==> src/rtl/chess_pkg.sv <==
// -----------------------------------------------------------------------------
// chess_pkg
// Shared board encoding for the move-generation pipeline.
//   - colour constants (WHITE/BLACK)
//   - 5-bit piece type codes; a square is {colour, type[4:0]}
//   - SQ_LAST, the highest square index
//   - piece_scanner state codes and the matching state enum
//   - is_engine_piece(): does a board word hold a piece of the given colour
// -----------------------------------------------------------------------------
package chess_pkg;

    localparam logic WHITE = 1'b1;
    localparam logic BLACK = 1'b0;

    localparam logic [4:0] EMPTY  = 5'b00000;
    localparam logic [4:0] PAWN   = 5'b00010;
    localparam logic [4:0] KNIGHT = 5'b00001;
    localparam logic [4:0] BISHOP = 5'b01000;
    localparam logic [4:0] ROOK   = 5'b10000;
    localparam logic [4:0] QUEEN  = 5'b11000;
    localparam logic [4:0] KING   = 5'b00100;

    localparam logic [5:0] SQ_LAST = 6'd63;

    // Plain constants so the state register stays a bare logic vector.
    localparam logic [2:0] ST_IDLE  = 3'd0;
    localparam logic [2:0] ST_FETCH = 3'd1;
    localparam logic [2:0] ST_CHECK = 3'd2;
    localparam logic [2:0] ST_EMIT  = 3'd3;
    localparam logic [2:0] ST_DONE  = 3'd4;

    typedef enum logic [2:0] {
        SCAN_IDLE  = ST_IDLE,
        SCAN_FETCH = ST_FETCH,
        SCAN_CHECK = ST_CHECK,
        SCAN_EMIT  = ST_EMIT,
        SCAN_DONE  = ST_DONE
    } scan_state_e;

    // Type codes are not validated: any non-zero type is a piece.
    function automatic logic is_engine_piece(input logic [5:0] sq, input logic color);
        return (sq[4:0] != EMPTY) && (sq[5] == color);
    endfunction

endpackage

==> src/rtl/piece_scanner_if.sv <==
// -----------------------------------------------------------------------------
// piece_scanner_if
// Valid/ready handshake carrying one piece from the scanner to the Transmitter.
//   piece_reg   {colour, type} of the emitted piece
//   pos_reg     square index of the emitted piece
//   piece_valid piece_reg/pos_reg are valid
//   piece_ready consumer accepts
// master = scanner side, slave = consumer side.
// -----------------------------------------------------------------------------
interface piece_scanner_if;

    logic [5:0] piece_reg;
    logic [5:0] pos_reg;
    logic       piece_valid;
    logic       piece_ready;

    modport master (
        output piece_reg,
        output pos_reg,
        output piece_valid,
        input  piece_ready
    );

    modport slave (
        input  piece_reg,
        input  pos_reg,
        input  piece_valid,
        output piece_ready
    );

endinterface

==> src/rtl/piece_scanner.sv <==
// -----------------------------------------------------------------------------
// piece_scanner
// Walks the 64-square board RAM from square 0 to 63 after a start request and
// presents every square holding a piece of the engine's colour on the
// piece handshake.
// Ports:
//   clk, reset        clock (rising edge), asynchronous active-high reset
//   start             one-cycle scan request, honoured only when idle
//   engine_color      colour to scan for, sampled with an accepted start
//   board_addr        square index to the board RAM
//   board_data        board RAM word, valid one cycle after board_addr
//   pif               piece handshake (master side)
//   busy              scan in progress (FETCH/CHECK/EMIT)
//   done              one-cycle pulse when a scan finishes
//   piece_count       pieces emitted in the current/last scan
// -----------------------------------------------------------------------------
module piece_scanner
    import chess_pkg::*;
(
    input  logic                   clk,
    input  logic                   reset,
    input  logic                   start,
    input  logic                   engine_color,
    output logic [5:0]             board_addr,
    input  logic [5:0]             board_data,
    piece_scanner_if.master        pif,
    output logic                   busy,
    output logic                   done,
    output logic [6:0]             piece_count
);

    logic [2:0] state_q, state_d;
    logic [5:0] addr_q,  addr_d;
    logic       color_q, color_d;
    logic [5:0] piece_q, piece_d;
    logic [5:0] pos_q,   pos_d;
    logic       valid_q, valid_d;
    logic       busy_q,  busy_d;
    logic       done_q,  done_d;
    logic [6:0] count_q, count_d;

    // Next-state logic. busy and done are computed one cycle early so they
    // can be registered alongside the state they describe.
    always_comb begin
        state_d = state_q;
        addr_d  = addr_q;
        color_d = color_q;
        piece_d = piece_q;
        pos_d   = pos_q;
        valid_d = valid_q;
        busy_d  = busy_q;
        done_d  = 1'b0;
        count_d = count_q;

        case (state_q)
            ST_IDLE: begin
                if (start) begin
                    color_d = engine_color;
                    count_d = 7'd0;
                    addr_d  = 6'd0;
                    busy_d  = 1'b1;
                    state_d = ST_FETCH;
                end
            end
            ST_FETCH: begin
                state_d = ST_CHECK;
            end
            ST_CHECK: begin
                if (is_engine_piece(board_data, color_q)) begin
                    piece_d = board_data;
                    pos_d   = addr_q;
                    valid_d = 1'b1;
                    state_d = ST_EMIT;
                end else if (addr_q == SQ_LAST) begin
                    busy_d  = 1'b0;
                    done_d  = 1'b1;
                    state_d = ST_DONE;
                end else begin
                    addr_d  = addr_q + 6'd1;
                    state_d = ST_FETCH;
                end
            end
            ST_EMIT: begin
                if (pif.piece_ready) begin
                    valid_d = 1'b0;
                    count_d = count_q + 7'd1;
                    if (pos_q == SQ_LAST) begin
                        busy_d  = 1'b0;
                        done_d  = 1'b1;
                        state_d = ST_DONE;
                    end else begin
                        addr_d  = addr_q + 6'd1;
                        state_d = ST_FETCH;
                    end
                end
            end
            ST_DONE: begin
                state_d = ST_IDLE;
            end
            default: begin
                state_d = ST_IDLE;
                busy_d  = 1'b0;
                valid_d = 1'b0;
            end
        endcase
    end

    // State and output registers; reset aborts any scan without a done pulse.
    always_ff @(posedge clk or posedge reset) begin
        if (reset) begin
            state_q <= ST_IDLE;
            addr_q  <= 6'd0;
            color_q <= 1'b0;
            piece_q <= 6'd0;
            pos_q   <= 6'd0;
            valid_q <= 1'b0;
            busy_q  <= 1'b0;
            done_q  <= 1'b0;
            count_q <= 7'd0;
        end else begin
            state_q <= state_d;
            addr_q  <= addr_d;
            color_q <= color_d;
            piece_q <= piece_d;
            pos_q   <= pos_d;
            valid_q <= valid_d;
            busy_q  <= busy_d;
            done_q  <= done_d;
            count_q <= count_d;
        end
    end

    assign board_addr      = addr_q;
    assign pif.piece_reg   = piece_q;
    assign pif.pos_reg     = pos_q;
    assign pif.piece_valid = valid_q;
    assign busy            = busy_q;
    assign done            = done_q;
    assign piece_count     = count_q;

endmodule

==> src/flat_wrapper.sv <==
// flat-port wrapper written by rule: the top's interface ports become plain ports
module piece_scanner_flat import chess_pkg::*;
  (clk, reset, start, engine_color, board_addr, board_data, busy, done, piece_count, pif_piece_reg, pif_pos_reg, pif_piece_valid, pif_piece_ready);
  piece_scanner_if pif_i ();
  input  logic clk;
  input  logic reset;
  input  logic start;
  input  logic engine_color;
  output logic [5:0] board_addr;
  input  logic [5:0] board_data;
  output logic busy;
  output logic done;
  output logic [6:0] piece_count;
  output wire logic [$bits(pif_i.piece_reg)-1:0] pif_piece_reg;
  output wire logic [$bits(pif_i.pos_reg)-1:0] pif_pos_reg;
  output wire logic [$bits(pif_i.piece_valid)-1:0] pif_piece_valid;
  input wire logic [$bits(pif_i.piece_ready)-1:0] pif_piece_ready;
  assign pif_piece_reg = pif_i.piece_reg;
  assign pif_pos_reg = pif_i.pos_reg;
  assign pif_piece_valid = pif_i.piece_valid;
  assign pif_i.piece_ready = pif_piece_ready;
  piece_scanner u_core (.clk(clk), .reset(reset), .start(start), .engine_color(engine_color), .board_addr(board_addr), .board_data(board_data), .pif(pif_i), .busy(busy), .done(done), .piece_count(piece_count));
endmodule
==> config.mk <==
export PLATFORM = asap7
export DESIGN_NAME = piece_scanner_flat
export DESIGN_NICKNAME = d
export VERILOG_FILES = /design/src/rtl/chess_pkg.sv /design/src/rtl/piece_scanner_if.sv /design/src/rtl/piece_scanner.sv /design/src/flat_wrapper.sv
export SDC_FILE = /design/constraint.sdc
export NUM_CORES = 1
export LEC_CHECK = 0
export BUFFER_PORTS_ARGS = -buffer_cell BUFx4_ASAP7_75t_R
export CAP_MARGIN = 30
export CORE_ASPECT_RATIO = 1.25
export CORE_MARGIN = 1.5
export CORE_UTILIZATION = 52
export CORNER = TC
export DETAILED_ROUTE_END_ITERATION = 6
export PLACE_DENSITY = 0.78
export SLEW_MARGIN = 20
export SYNTH_ARGS = -nofsm -noshare
export SYNTH_HDL_FRONTEND = slang
export SYNTH_SLANG_ARGS = --single-unit
==> constraint.sdc <==
# times in ps, capacitances in fF
create_clock -name clk -period 314 [get_ports clk]
set_input_delay 94.2 -clock clk [delete_from_list [all_inputs] [get_ports clk]]
set_output_delay 94.2 -clock clk [all_outputs]
set_load 1 [all_outputs]
-- Word-level counts from Yosys, hierarchy flattened
Index checks and enable logic that the tools add are counted.
- register bits: 32
- bits of input ports: 11
- add/sub/neg operators: 2
- bitwise gates (word level): 2
- reductions and logical operators: 14
- mux-type cells: 29
- eq/ne operators: 15
- operator list (kind ; count):
    2-to-1 mux 6 bit ; 5
    one-hot mux 6 bit (3 select lines) ; 1
    2-to-1 mux 3 bit ; 5
    2-to-1 mux 7 bit ; 2
    one-hot mux 7 bit (2 select lines) ; 1
    equality test 6 bit (second input constant) ; 2
    one-hot mux 3 bit (4 select lines) ; 1
    AND reduction 6 bit ; 2
    2-to-1 mux 1 bit ; 11
    inequality test 2 bit (second input constant) ; 5
    adder 7 x 1 -> 7 bit (second input constant) ; 1
    adder 6 x 1 -> 6 bit (second input constant) ; 1
    equality test 3 x 2 -> 1 bit (second input constant) ; 2
    inequality test 2 x 1 -> 1 bit (second input constant) ; 3
    AND reduction 2 bit ; 3
    AND reduction 3 bit ; 2
    nonzero test 5 bit ; 1
    one-hot mux 1 bit (4 select lines) ; 1
    equality test 3 x 1 -> 1 bit (second input constant) ; 1
    equality test 3 bit (second input constant) ; 1
    logical NOT 3 bit ; 1
    one-hot mux 1 bit (3 select lines) ; 1
    nonzero test 3 bit ; 1
    OR reduction 3 bit ; 1
    6 further kinds ; 7

-- Depth between registers and ports, before layout
Gate-level depths: netlist (run 1).
- depth after elaboration: 4
- depth in mapped cells: 6
- mapped depth without buffers: 5

-- Worst setup path before layout (run 1)
OpenSTA, ideal clock, no wires.
- path type: input port to flip-flop
- start point: in board_data[4]
- end point: reg u_core.addr_q[1], in the netlist u_core.board_addr[1]
- data arrival time: 277.3 ps
- required time: 286.2 ps
- stages: 5
- setup time: 27.8 ps
- slack: 8.9 ps
- path through: OR5x1 AND5x1 AOI211x1 NAND3x2 OAI22x1
- longest elaborated chain between the ends: 4
- RTL lines (item ; RTL line ; source):
    start: declaration ; flat_wrapper.sv:10 ; input logic [5:0] board_data;
    nonzero test 5 bit ; chess_pkg.sv:42 ; return (sq[4:0] != EMPTY) && (sq[5] == color);
    logical AND 1 bit ; chess_pkg.sv:42 ;
    inequality test 2 bit (no source line) ; n/a ;
    AND reduction 6 bit (no source line) ; n/a ;
    end signal: assignment ; piece_scanner.sv:122 ; addr_q <= addr_d;
    end: declaration ; piece_scanner.sv:33 ; logic [5:0] addr_q, addr_d;
Every way passes these cells.
A chain may end at the register's enable or synchronous reset.

-- Worst setup path after layout (run 1)
- start point: reg u_core.addr_q[3], in the netlist u_core.board_addr[3]
- end point: out board_addr[3]
- RTL lines (item ; RTL line ; source):
    end: declaration ; flat_wrapper.sv:9 ; output logic [5:0] board_addr;
No word-level cell between the ends.

==> results_dict.tcl, run 1 <==
set metrics [dict create \
    first_pass_iters 2 \
    num_antenna_cells 0 \
    root_buffer "BUFx2" \
    antenna_left 0 \
    synth_cells 187 \
    placed_area_um2 34.0 \
    initial_core_util_pct 53.2 \
    rsz0062_at_grt "no" \
    rows 29 \
    fin_nets 281 \
    numPortBuffers 38 \
    start_kind "register" \
    largest_reg_flops 7 \
    grt_overflow_total 0 \
    syn_area_per_cell_um2 0.142 \
    clk_pin_slew_ps 32 \
    path_depth 3 \
    drv_cap 0 \
    grt_pass1_wl_um 854 \
    clock_sinks 32 \
    period_minus_slack_ps 290 \
    p_leak_uw 0.0255 \
    multi_input_area_um2 12.0 \
    drtIter0Drc 37 \
    cts_tree "built" \
    drt-total-wl_um 522 \
    fin_area_um2 35.1 \
    syn_to_final_growth_pct 32.3 \
    gp_congestion 0.526 \
    critical-path-slowest-cell "DFFASRHQNx1" \
    power_frac_seq_pct 30.7 \
    yosysWarningCount 1 \
    n_fill_cell 268 \
    tns_ps 0 \
    combPwrFrac_pct 56.1 \
    vias 1945 \
    setup_viol_count_final 0 \
    first_global_vias 1865 \
    dieArea_um2 103 \
    drc 0 \
    yosys.area.top_type "DFFASRHQNx1" \
    drive_gt1_share_pct 39.5 \
    slew_headroom_pct 68.7 \
    power_density_mw_per_mm2 20500 \
    cp_top_family "buffers and inverters" \
    rr_worst_depth 6 \
    pwr-share-clk_pct 13.2 \
    track_usage_pct 6.44 \
    coreArea_um2 49.9 \
    regArea_um2 12.1 \
    cpPeakStageDelay_ps 71 \
    dieWidth_um 9.39 \
    p_switching_uw 263 \
    worstPathArrival_ps 196 \
    cts_made_buffers 5 \
    viasPerCell 5.91 \
    endpoint "board_addr[3]" \
    clkLatencyLatePin_ps 52 \
    r2r_slack_ps 24 \
    slew_violations 0 \
    fp.dieH_um 11.0 \
    startpoint "u_core.board_addr[3]" \
    fmax_ghz 3.44 \
    wl_per_cell_um 1.59 \
    worstPathRequired_ps 220 \
    path_max_fanout 4 \
    yosysTopAreaCellShare_pct 45.7 \
    p_int_uw 455 \
    synth_cell_types 32 \
    ys_seq_area_share_pct 45.7 \
    crit_buf_inv 3 \
    finalCritPeriodShare_pct 92.5 \
    ios 39 \
    skew_ps 5.18 \
    finalHoldViolCount 0 \
    clock_path_buffers 2 \
    syn_area_um2 26.5 \
    r2r-end "u_core.piece_count[4]" \
    worst_setup_path_end_kind "primary output" \
    tightest_slew_ps 100 \
    synth.area.top_cells "DFFASRHQNx1 46%, OA21x2 8.1%, INVx1 6.1%" \
    ir_drop_mv 3.46 \
    worstSetupPathType "register to primary output" \
    r2r_start "u_core.state_q[0]" \
    cts_htree_levels 2 \
    outcome "finished, final reports clean" \
    dp_hpwl_um 404 \
    ys_ff_latch 32 \
    swShare_pct 36.6 \
    hold_class "register to register" \
    grt_max_degree 33 \
    crit_path_cell_trace "BUFx3 > INVx1 > BUFx4" \
]
Yosys cell counts:
master / count
INVx1: 37
DFFASRHQNx1: 32
OA21x2: 21
NAND2x1: 12
OR2x2: 9
NOR2x1: 8
OR3x1: 7
OR4x1: 6
AOI21x1: 5
BUFx2: 5
XNOR2x2: 5
AOI211x1: 4
OR5x1: 4
AND2x2: 3
AO21x1: 3
BUFx3: 3
OAI22x1: 3
AND3x1: 2
AND4x1: 2
NAND3x1: 2
OA211x2: 2
OAI21x1: 2
AND5x1: 1
AO221x1: 1
AO33x2: 1
BUFx6f: 1
NAND3x2: 1
NOR3x1: 1
OA22x2: 1
OA31x2: 1
TIEHIx1: 1
XOR2x2: 1
metrics by stage:
step,instances,setup slack (ps),util [%],hold WS (ps),total power [µW]
final,329,23.6,70.3,57.0,718
after CTS,328,4.13,70.2,57.5,719
after global placement,319,-0.939,68.1,57.7,619
after global routing,329,15.1,70.3,59.6,747
after floorplan,218,8.91,-,56.4,500
after detailed placement,319,-1.60,68.1,58.9,624
cell type report:
type / count / area share (%)
Clock buffer: 8 / 2.70
Inverter: 37 / 4.61
Multi-Input combinational cell: 108 / 34.1
Sequential cell: 32 / 34.6
Tap cell: 58 / 4.82
Tie cell: 32 / 3.99
Timing Repair Buffer: 54 / 15.2
placed cells by master, fill, tap and decap left out, drive strengths merged:
cell,netlist,routed
AND2,3,3
AND3,2,2
AND4,2,2
AND5,1,1
AO21,3,3
AO221,1,1
AO33,1,1
AOI21,5,5
AOI211,4,4
BUF,9,62
DFFASRHQN,32,32
INV,37,37
NAND2,12,12
NAND3,3,3
NOR2,8,8
NOR3,1,1
OA21,21,21
OA211,2,2
OA22,1,1
OA31,1,1
OAI21,2,2
OAI22,3,3
OR2,9,9
OR3,7,7
OR4,6,6
OR5,4,4
TIEHI,1,32
XNOR2,5,5
XOR2,1,1
worst min-delay path by stage:
stage	from	endpoint	slack, ps	cells past startpoint
after global routing	u_core.piece_count[0]	u_core.piece_count[0]	60	1
after CTS	u_core.piece_count[0]	u_core.piece_count[0]	58	1
final	u_core.piece_count[0]	u_core.piece_count[0]	57	1
after detailed placement	u_core.piece_count[0]	u_core.piece_count[0]	59	1
after floorplan	u_core.piece_count[0]	u_core.piece_count[0]	56	1
after global placement	u_core.piece_count[0]	u_core.piece_count[0]	58	1
what timing repair did:
item / in CTS / in global routing
hold buffers: 0 / 0
endpoints found under the setup margin: 1 / 1
setup buffers: 1 / 1
hold endpoints to repair: 0 / 0
gates resized for setup: 0 / 0
power groups by stage:
stage	logic (µW)	registers (µW)	clock network, µW
final	403	220	95.0
after global routing	424	224	99.3
after CTS	402	222	95.2
after detailed placement	394	230	0
after global placement	390	229	0
after floorplan	288	211	0
logic make-up after synthesis:
group	count (synthesis)	synth area share, %
compound gates	44	19.8
xor+xnor	6	3.63
buf+inv	46	9.01
flops	32	45.7
other cells	1	0.165
simple gates	58	21.7
layer usage:
metal / up-vias / wire length, µm / GRT usage [%]
M1: 750 / - / -
M6: 0 / 0 / 0
M4: 25 / 32 / 2.29
M7: - / 0 / 0
M5: 0 / 22 / 2.44
M2: 1080 / 190 / 13.3
M3: 90 / 276 / 13.3
Power figures use the tool's default switching activity.
==> run 2: changes to the inputs <==
CORE_UTILIZATION = 50   (was 52)
clock period = 265 ps   (was 314 ps; I/O delays follow)
==> results_dict.tcl, run 2 (synthesis gave the netlist of run 1 again) <==
set metrics [dict create \
    outcome "finished, violations left" \
    violations "setup timing" \
    root_buffer "BUFx2" \
    largest_reg_flops 7 \
    gp_congestion 0.514 \
    path_max_fanout 2 \
    tightest_slew_ps 95.2 \
    period_minus_slack_ps 265 \
    ios 39 \
    first_global_vias 1866 \
    rsz0062_at_grt "yes" \
    cts_htree_levels 2 \
    final_common_cell "BUFx4" \
    track_usage_pct 6.38 \
    drv_cap 0 \
    cts_tree "built" \
    fin_area_um2 37.0 \
    fp.dieH_um 11.1 \
    setup_ws_ps -0.0731 \
    dieWidth_um 9.52 \
    p_switching_uw 319 \
    worstPathRequired_ps 311 \
    drtIter0Drc 15 \
    r2r_slack_ps -0.07 \
    p_total_uw 876 \
    skew_ps 4.00 \
    setup_viol_count_final 1 \
    m3_length_um 286 \
    start_kind "register" \
    n_fill_cell 275 \
    route.m4.wl_um 40 \
    num_antenna_cells 0 \
    dieArea_um2 106 \
    worstSetupPathType "register to register" \
    holdPathEnd "u_core.pif.piece_reg[0]" \
    min_from "board_data[0]" \
    layout_common_cells "38 x BUFx4, 34 x INVx1, 34 x BUFx3" \
    clock_path_buffers 2 \
    drc 0 \
    dp_hpwl_um 414 \
    clock_sinks 32 \
    antenna_left 0 \
    tns_ps -0.0731 \
    placed_cells 329 \
    grt_overflow_total 0 \
    r2r-end "u_core.busy" \
    fin_cells 351 \
    numPortBuffers 38 \
    swShare_pct 36.4 \
    worstPathArrival_ps 311 \
    slew_violations 0 \
    slew_headroom_pct 70.2 \
    cts_made_buffers 5 \
    power_density_mw_per_mm2 23700 \
    drt-total-wl_um 529 \
    grt_max_degree 33 \
    rr_worst_depth 6 \
    clk_pin_slew_ps 29 \
    r2r_start "u_core.board_addr[2]" \
    p_int_uw 557 \
    min_path_cells 2 \
    fmax_ghz 3.77 \
    coreArea_um2 50.7 \
    combPwrFrac_pct 61.8 \
    startpoint "u_core.board_addr[2]" \
    ctsHoldBuffers 0 \
    vias 2052 \
    clkLatencyLatePin_ps 50 \
    p_leak_uw 0.0289 \
    power_frac_seq_pct 28.5 \
    pwr-share-clk_pct 9.7 \
    first_pass_iters 4 \
    placed_area_um2 35.0 \
    worst_setup_path_end_kind "register" \
    viasPerCell 5.85 \
    finalHoldViolCount 0 \
    grt_pass1_wl_um 866 \
    syn_to_final_growth_pct 39.4 \
    fin_nets 303 \
    route.layer.m2.wl_um 179 \
    drive_gt1_share_pct 45.1 \
    ir_drop_mv 4.75 \
    finalCritPeriodShare_pct 100 \
    hold_class "input pin to register" \
    rows 29 \
    wl_per_cell_um 1.51 \
    initial_core_util_pct 52.3 \
]
[run 2: changes by cell type in the layout (fill, tap and decap cells not counted)]
cell | previous run | this run
BUFx6f | 1 | 4
BUFx10 | 2 | 0
INVx2 | 0 | 2
INVx3 | 0 | 1
BUFx3 | 15 | 34
BUFx2 | 5 | 7
INVx1 | 37 | 34
[run 2: what timing repair did]
action	in CTS	in global routing
resized for setup	2	2
setup buffers	6	8
setup endpoints to repair	5	12
pin swaps	0	4
[run 2: how the worst max path moves through the flow]
stage                                 endpoint  depth (start not counted)
after floorplan           u_core.board_addr[1]                          5
after detailed placement  u_core.board_addr[3]                          7
after global routing      u_core.board_addr[3]                          6
final                              u_core.busy                          6
after global placement    u_core.board_addr[3]                          7
after CTS                          u_core.busy                          6
[run 2: power groups by stage]
stage	clock network (µW)	registers [µW]	logic (µW)
after floorplan	0	251	341
final	84.9	250	541
after detailed placement	0	260	507
after global routing	89.8	254	568
after CTS	85.4	253	524
after global placement	0	259	503
[run 2: area by class of cell]
class | count | area, µm² | area share, %
clock buffers | 8 | 0.685 | 1.85
inverters | 37 | 1.68 | 4.53
multi-input cells | 108 | 12.0 | 32.4
flip-flops and latches | 32 | 12.1 | 32.8
well taps | 58 | 1.69 | 4.57
tie cells | 32 | 1.40 | 3.78
repair buffers | 76 | 7.44 | 20.1
[run 2: stage by stage]
step           setup WS, ps  hold slack (ps)  utilization [%]
2_1_floorplan         -23.7             56.4                -
3_3_place_gp          -32.0             57.9             69.0
3_5_place_dp          -33.9             59.5             69.0
4_1_cts               0.574             54.3             71.5
5_1_grt               -4.47             51.9             72.9
6_report            -0.0731             54.7             72.9
[run 2: per-layer routing]
| layer | up-vias | global-route usage, % | share of wire [%] |
|---|---|---|---|
| M1 | 794 | - | - |
| M2 | 1117 | 12.2 | 34 |
| M3 | 111 | 14.2 | 54 |
| M4 | 28 | 2.15 | 7.6 |
| M5 | 2 | 2.25 | 4.2 |
| M6 | 0 | 0 | 0 |
| M7 | - | 0 | 0 |
[run 2: critical path, cell delays in order (launching register included)]
cell and delay [ps]:
DFFASRHQNx1 67, BUFx3 26, OR5x1 51, OR3x1 36, AO21x1 27, OA21x2 25, OR3x1 29
==> run 3: changes to the inputs <==
CELL_PAD_IN_SITES_DETAIL_PLACEMENT = 1   (was default)
CELL_PAD_IN_SITES_GLOBAL_PLACEMENT = 1   (was default)
CORE_UTILIZATION = 40   (was 50)
==> results_dict.tcl, run 3 (synthesis gave the netlist of run 1 again) <==
set metrics [dict create \
    drt-total-wl_um 593 \
    layout_common_cells "37 x BUFx4, 36 x BUFx3, 34 x INVx1" \
    ios 39 \
    route.m4.wl_um 27 \
    hold_class "input pin to register" \
    clock_sinks 32 \
    n_fill_cell 490 \
    min_from "board_data[3]" \
    dieArea_um2 124 \
    r2r_slack_ps -1 \
    tns_ps -1.48 \
    clkLatencyLatePin_ps 52 \
    start_kind "register" \
    cpPeakStageDelay_ps 67 \
    first_global_vias 1953 \
    grt_max_degree 33 \
    antenna_left 0 \
    clk_pin_slew_ps 32 \
    worstPathArrival_ps 312 \
    gp_congestion 0.533 \
    ir_drop_mv 3.52 \
    holdPathEnd "u_core.pif.piece_reg[3]" \
    root_buffer "BUFx2" \
    syn_to_final_growth_pct 40.9 \
    viasPerCell 5.66 \
    clock_path_buffers 2 \
    grt_pass1_wl_um 934 \
    power_density_mw_per_mm2 23300 \
    slew_violations 0 \
    placed_cells 334 \
    r2r-end "u_core.busy" \
    min_path_cells 2 \
    track_usage_pct 5.70 \
    r2r_start "u_core.board_addr[2]" \
    fin_nets 304 \
    worstPathRequired_ps 311 \
    first_pass_iters 2 \
    rr_worst_depth 6 \
    final_common_cell "BUFx4" \
    initial_core_util_pct 41.2 \
    route.layer.m2.wl_um 219 \
    drive_gt1_share_pct 45.4 \
    path_max_fanout 2 \
    fin_area_um2 37.4 \
    vias 2032 \
    drc 0 \
    setup_viol_count_final 1 \
    crit_path_cell_trace "BUFx3 > OR5x1 > OR3x1 > AO21x1 > OA21x2 > OR3x1" \
    dp_hpwl_um 444 \
    cts_tree "built" \
    largest_reg_flops 7 \
    coreArea_um2 64.5 \
    fp.dieH_um 12.1 \
    finalHoldViolCount 0 \
    p_leak_uw 0.0292 \
    crit_top_cell "OR3x1" \
    cts_htree_levels 2 \
    worst_setup_path_end_kind "register" \
    violations "setup timing" \
    cts_made_buffers 5 \
    critical-path-slowest-cell "DFFASRHQNx1" \
    drv_cap 0 \
    p_total_uw 872 \
    placed_area_um2 34.9 \
    grt_overflow_total 0 \
    m3_length_um 314 \
    dieWidth_um 10.3 \
    tightest_slew_ps 103 \
    startpoint "u_core.board_addr[2]" \
    whs_ps 54.5 \
    outcome "finished, violations left" \
    setup_ws_ps -1.48 \
    period_minus_slack_ps 266 \
    fin_cells 359 \
    num_antenna_cells 0 \
    drtIter0Drc 35 \
    wl_per_cell_um 1.65 \
    slew_headroom_pct 67.9 \
    numPortBuffers 38 \
    rows 33 \
    skew_ps 6.31 \
    fmax_ghz 3.75 \
    worstSetupPathType "register to register" \
    finalCritPeriodShare_pct 101 \
]
[run 3: report_power, final]
| group | switching (µW) | leakage (µW) | internal [µW] |
|---|---|---|---|
| registers | 33.9 | 0.00542 | 214 |
| logic | 243 | 0.0231 | 297 |
| clock network | 46.4 | 0.000716 | 38.6 |
| total | 323 | 0.0292 | 549 |
[run 3: critical path, delay by kind of cell, from the launching register on]
family	cells	cell delay [ps]
flops	1	67
simple gates	3	115
compound gates	2	52
buf+inv	1	26
[run 3: metrics by stage]
stage / util, % / worst slack, ps
4_1_cts: 56.6 / 0.908
6_report: 58.0 / -1.48
5_1_grt: 58.0 / -5.79
3_3_place_gp: 54.2 / -34.3
2_1_floorplan: - / -23.7
3_5_place_dp: 54.2 / -36.8
[run 3: area by class of cell]
type	count	area [µm²]	area share, %
multi-input cells	108	12.1	32.5
flip-flops and latches	32	12.1	32.4
tie cells	32	1.40	3.74
well taps	66	1.92	5.15
inverters	37	1.68	4.48
clock buffers	7	0.642	1.72
repair buffers	77	7.48	20.0
[run 3: repair_timing]
item / 4_1_cts / 5_1_grt
pin swaps: 1 / 8
gates resized for setup: 2 / 4
endpoints found under the hold margin: 0 / 0
setup endpoints to repair: 10 / 13
setup buffers: 8 / 10
hold buffers: 0 / 0
[run 3: worst max path at each step]
stage	depth (start not counted)	endpoint	slack (ps)
2_1_floorplan	5	u_core.board_addr[1]	-24
3_3_place_gp	7	u_core.board_addr[3]	-34
3_5_place_dp	7	u_core.board_addr[3]	-37
4_1_cts	2	piece_count[1]	0.9
5_1_grt	6	u_core.busy	-6
6_report	6	u_core.busy	-1
[run 3: metal layers]
metal	up-vias	share of wire (%)	GRT usage (%)
M7	-	0	0
M2	1122	37	11.5
M6	0	0	0
M5	0	5.4	2.69
M1	795	-	-
M4	31	4.6	1.43
M3	84	53	12.1
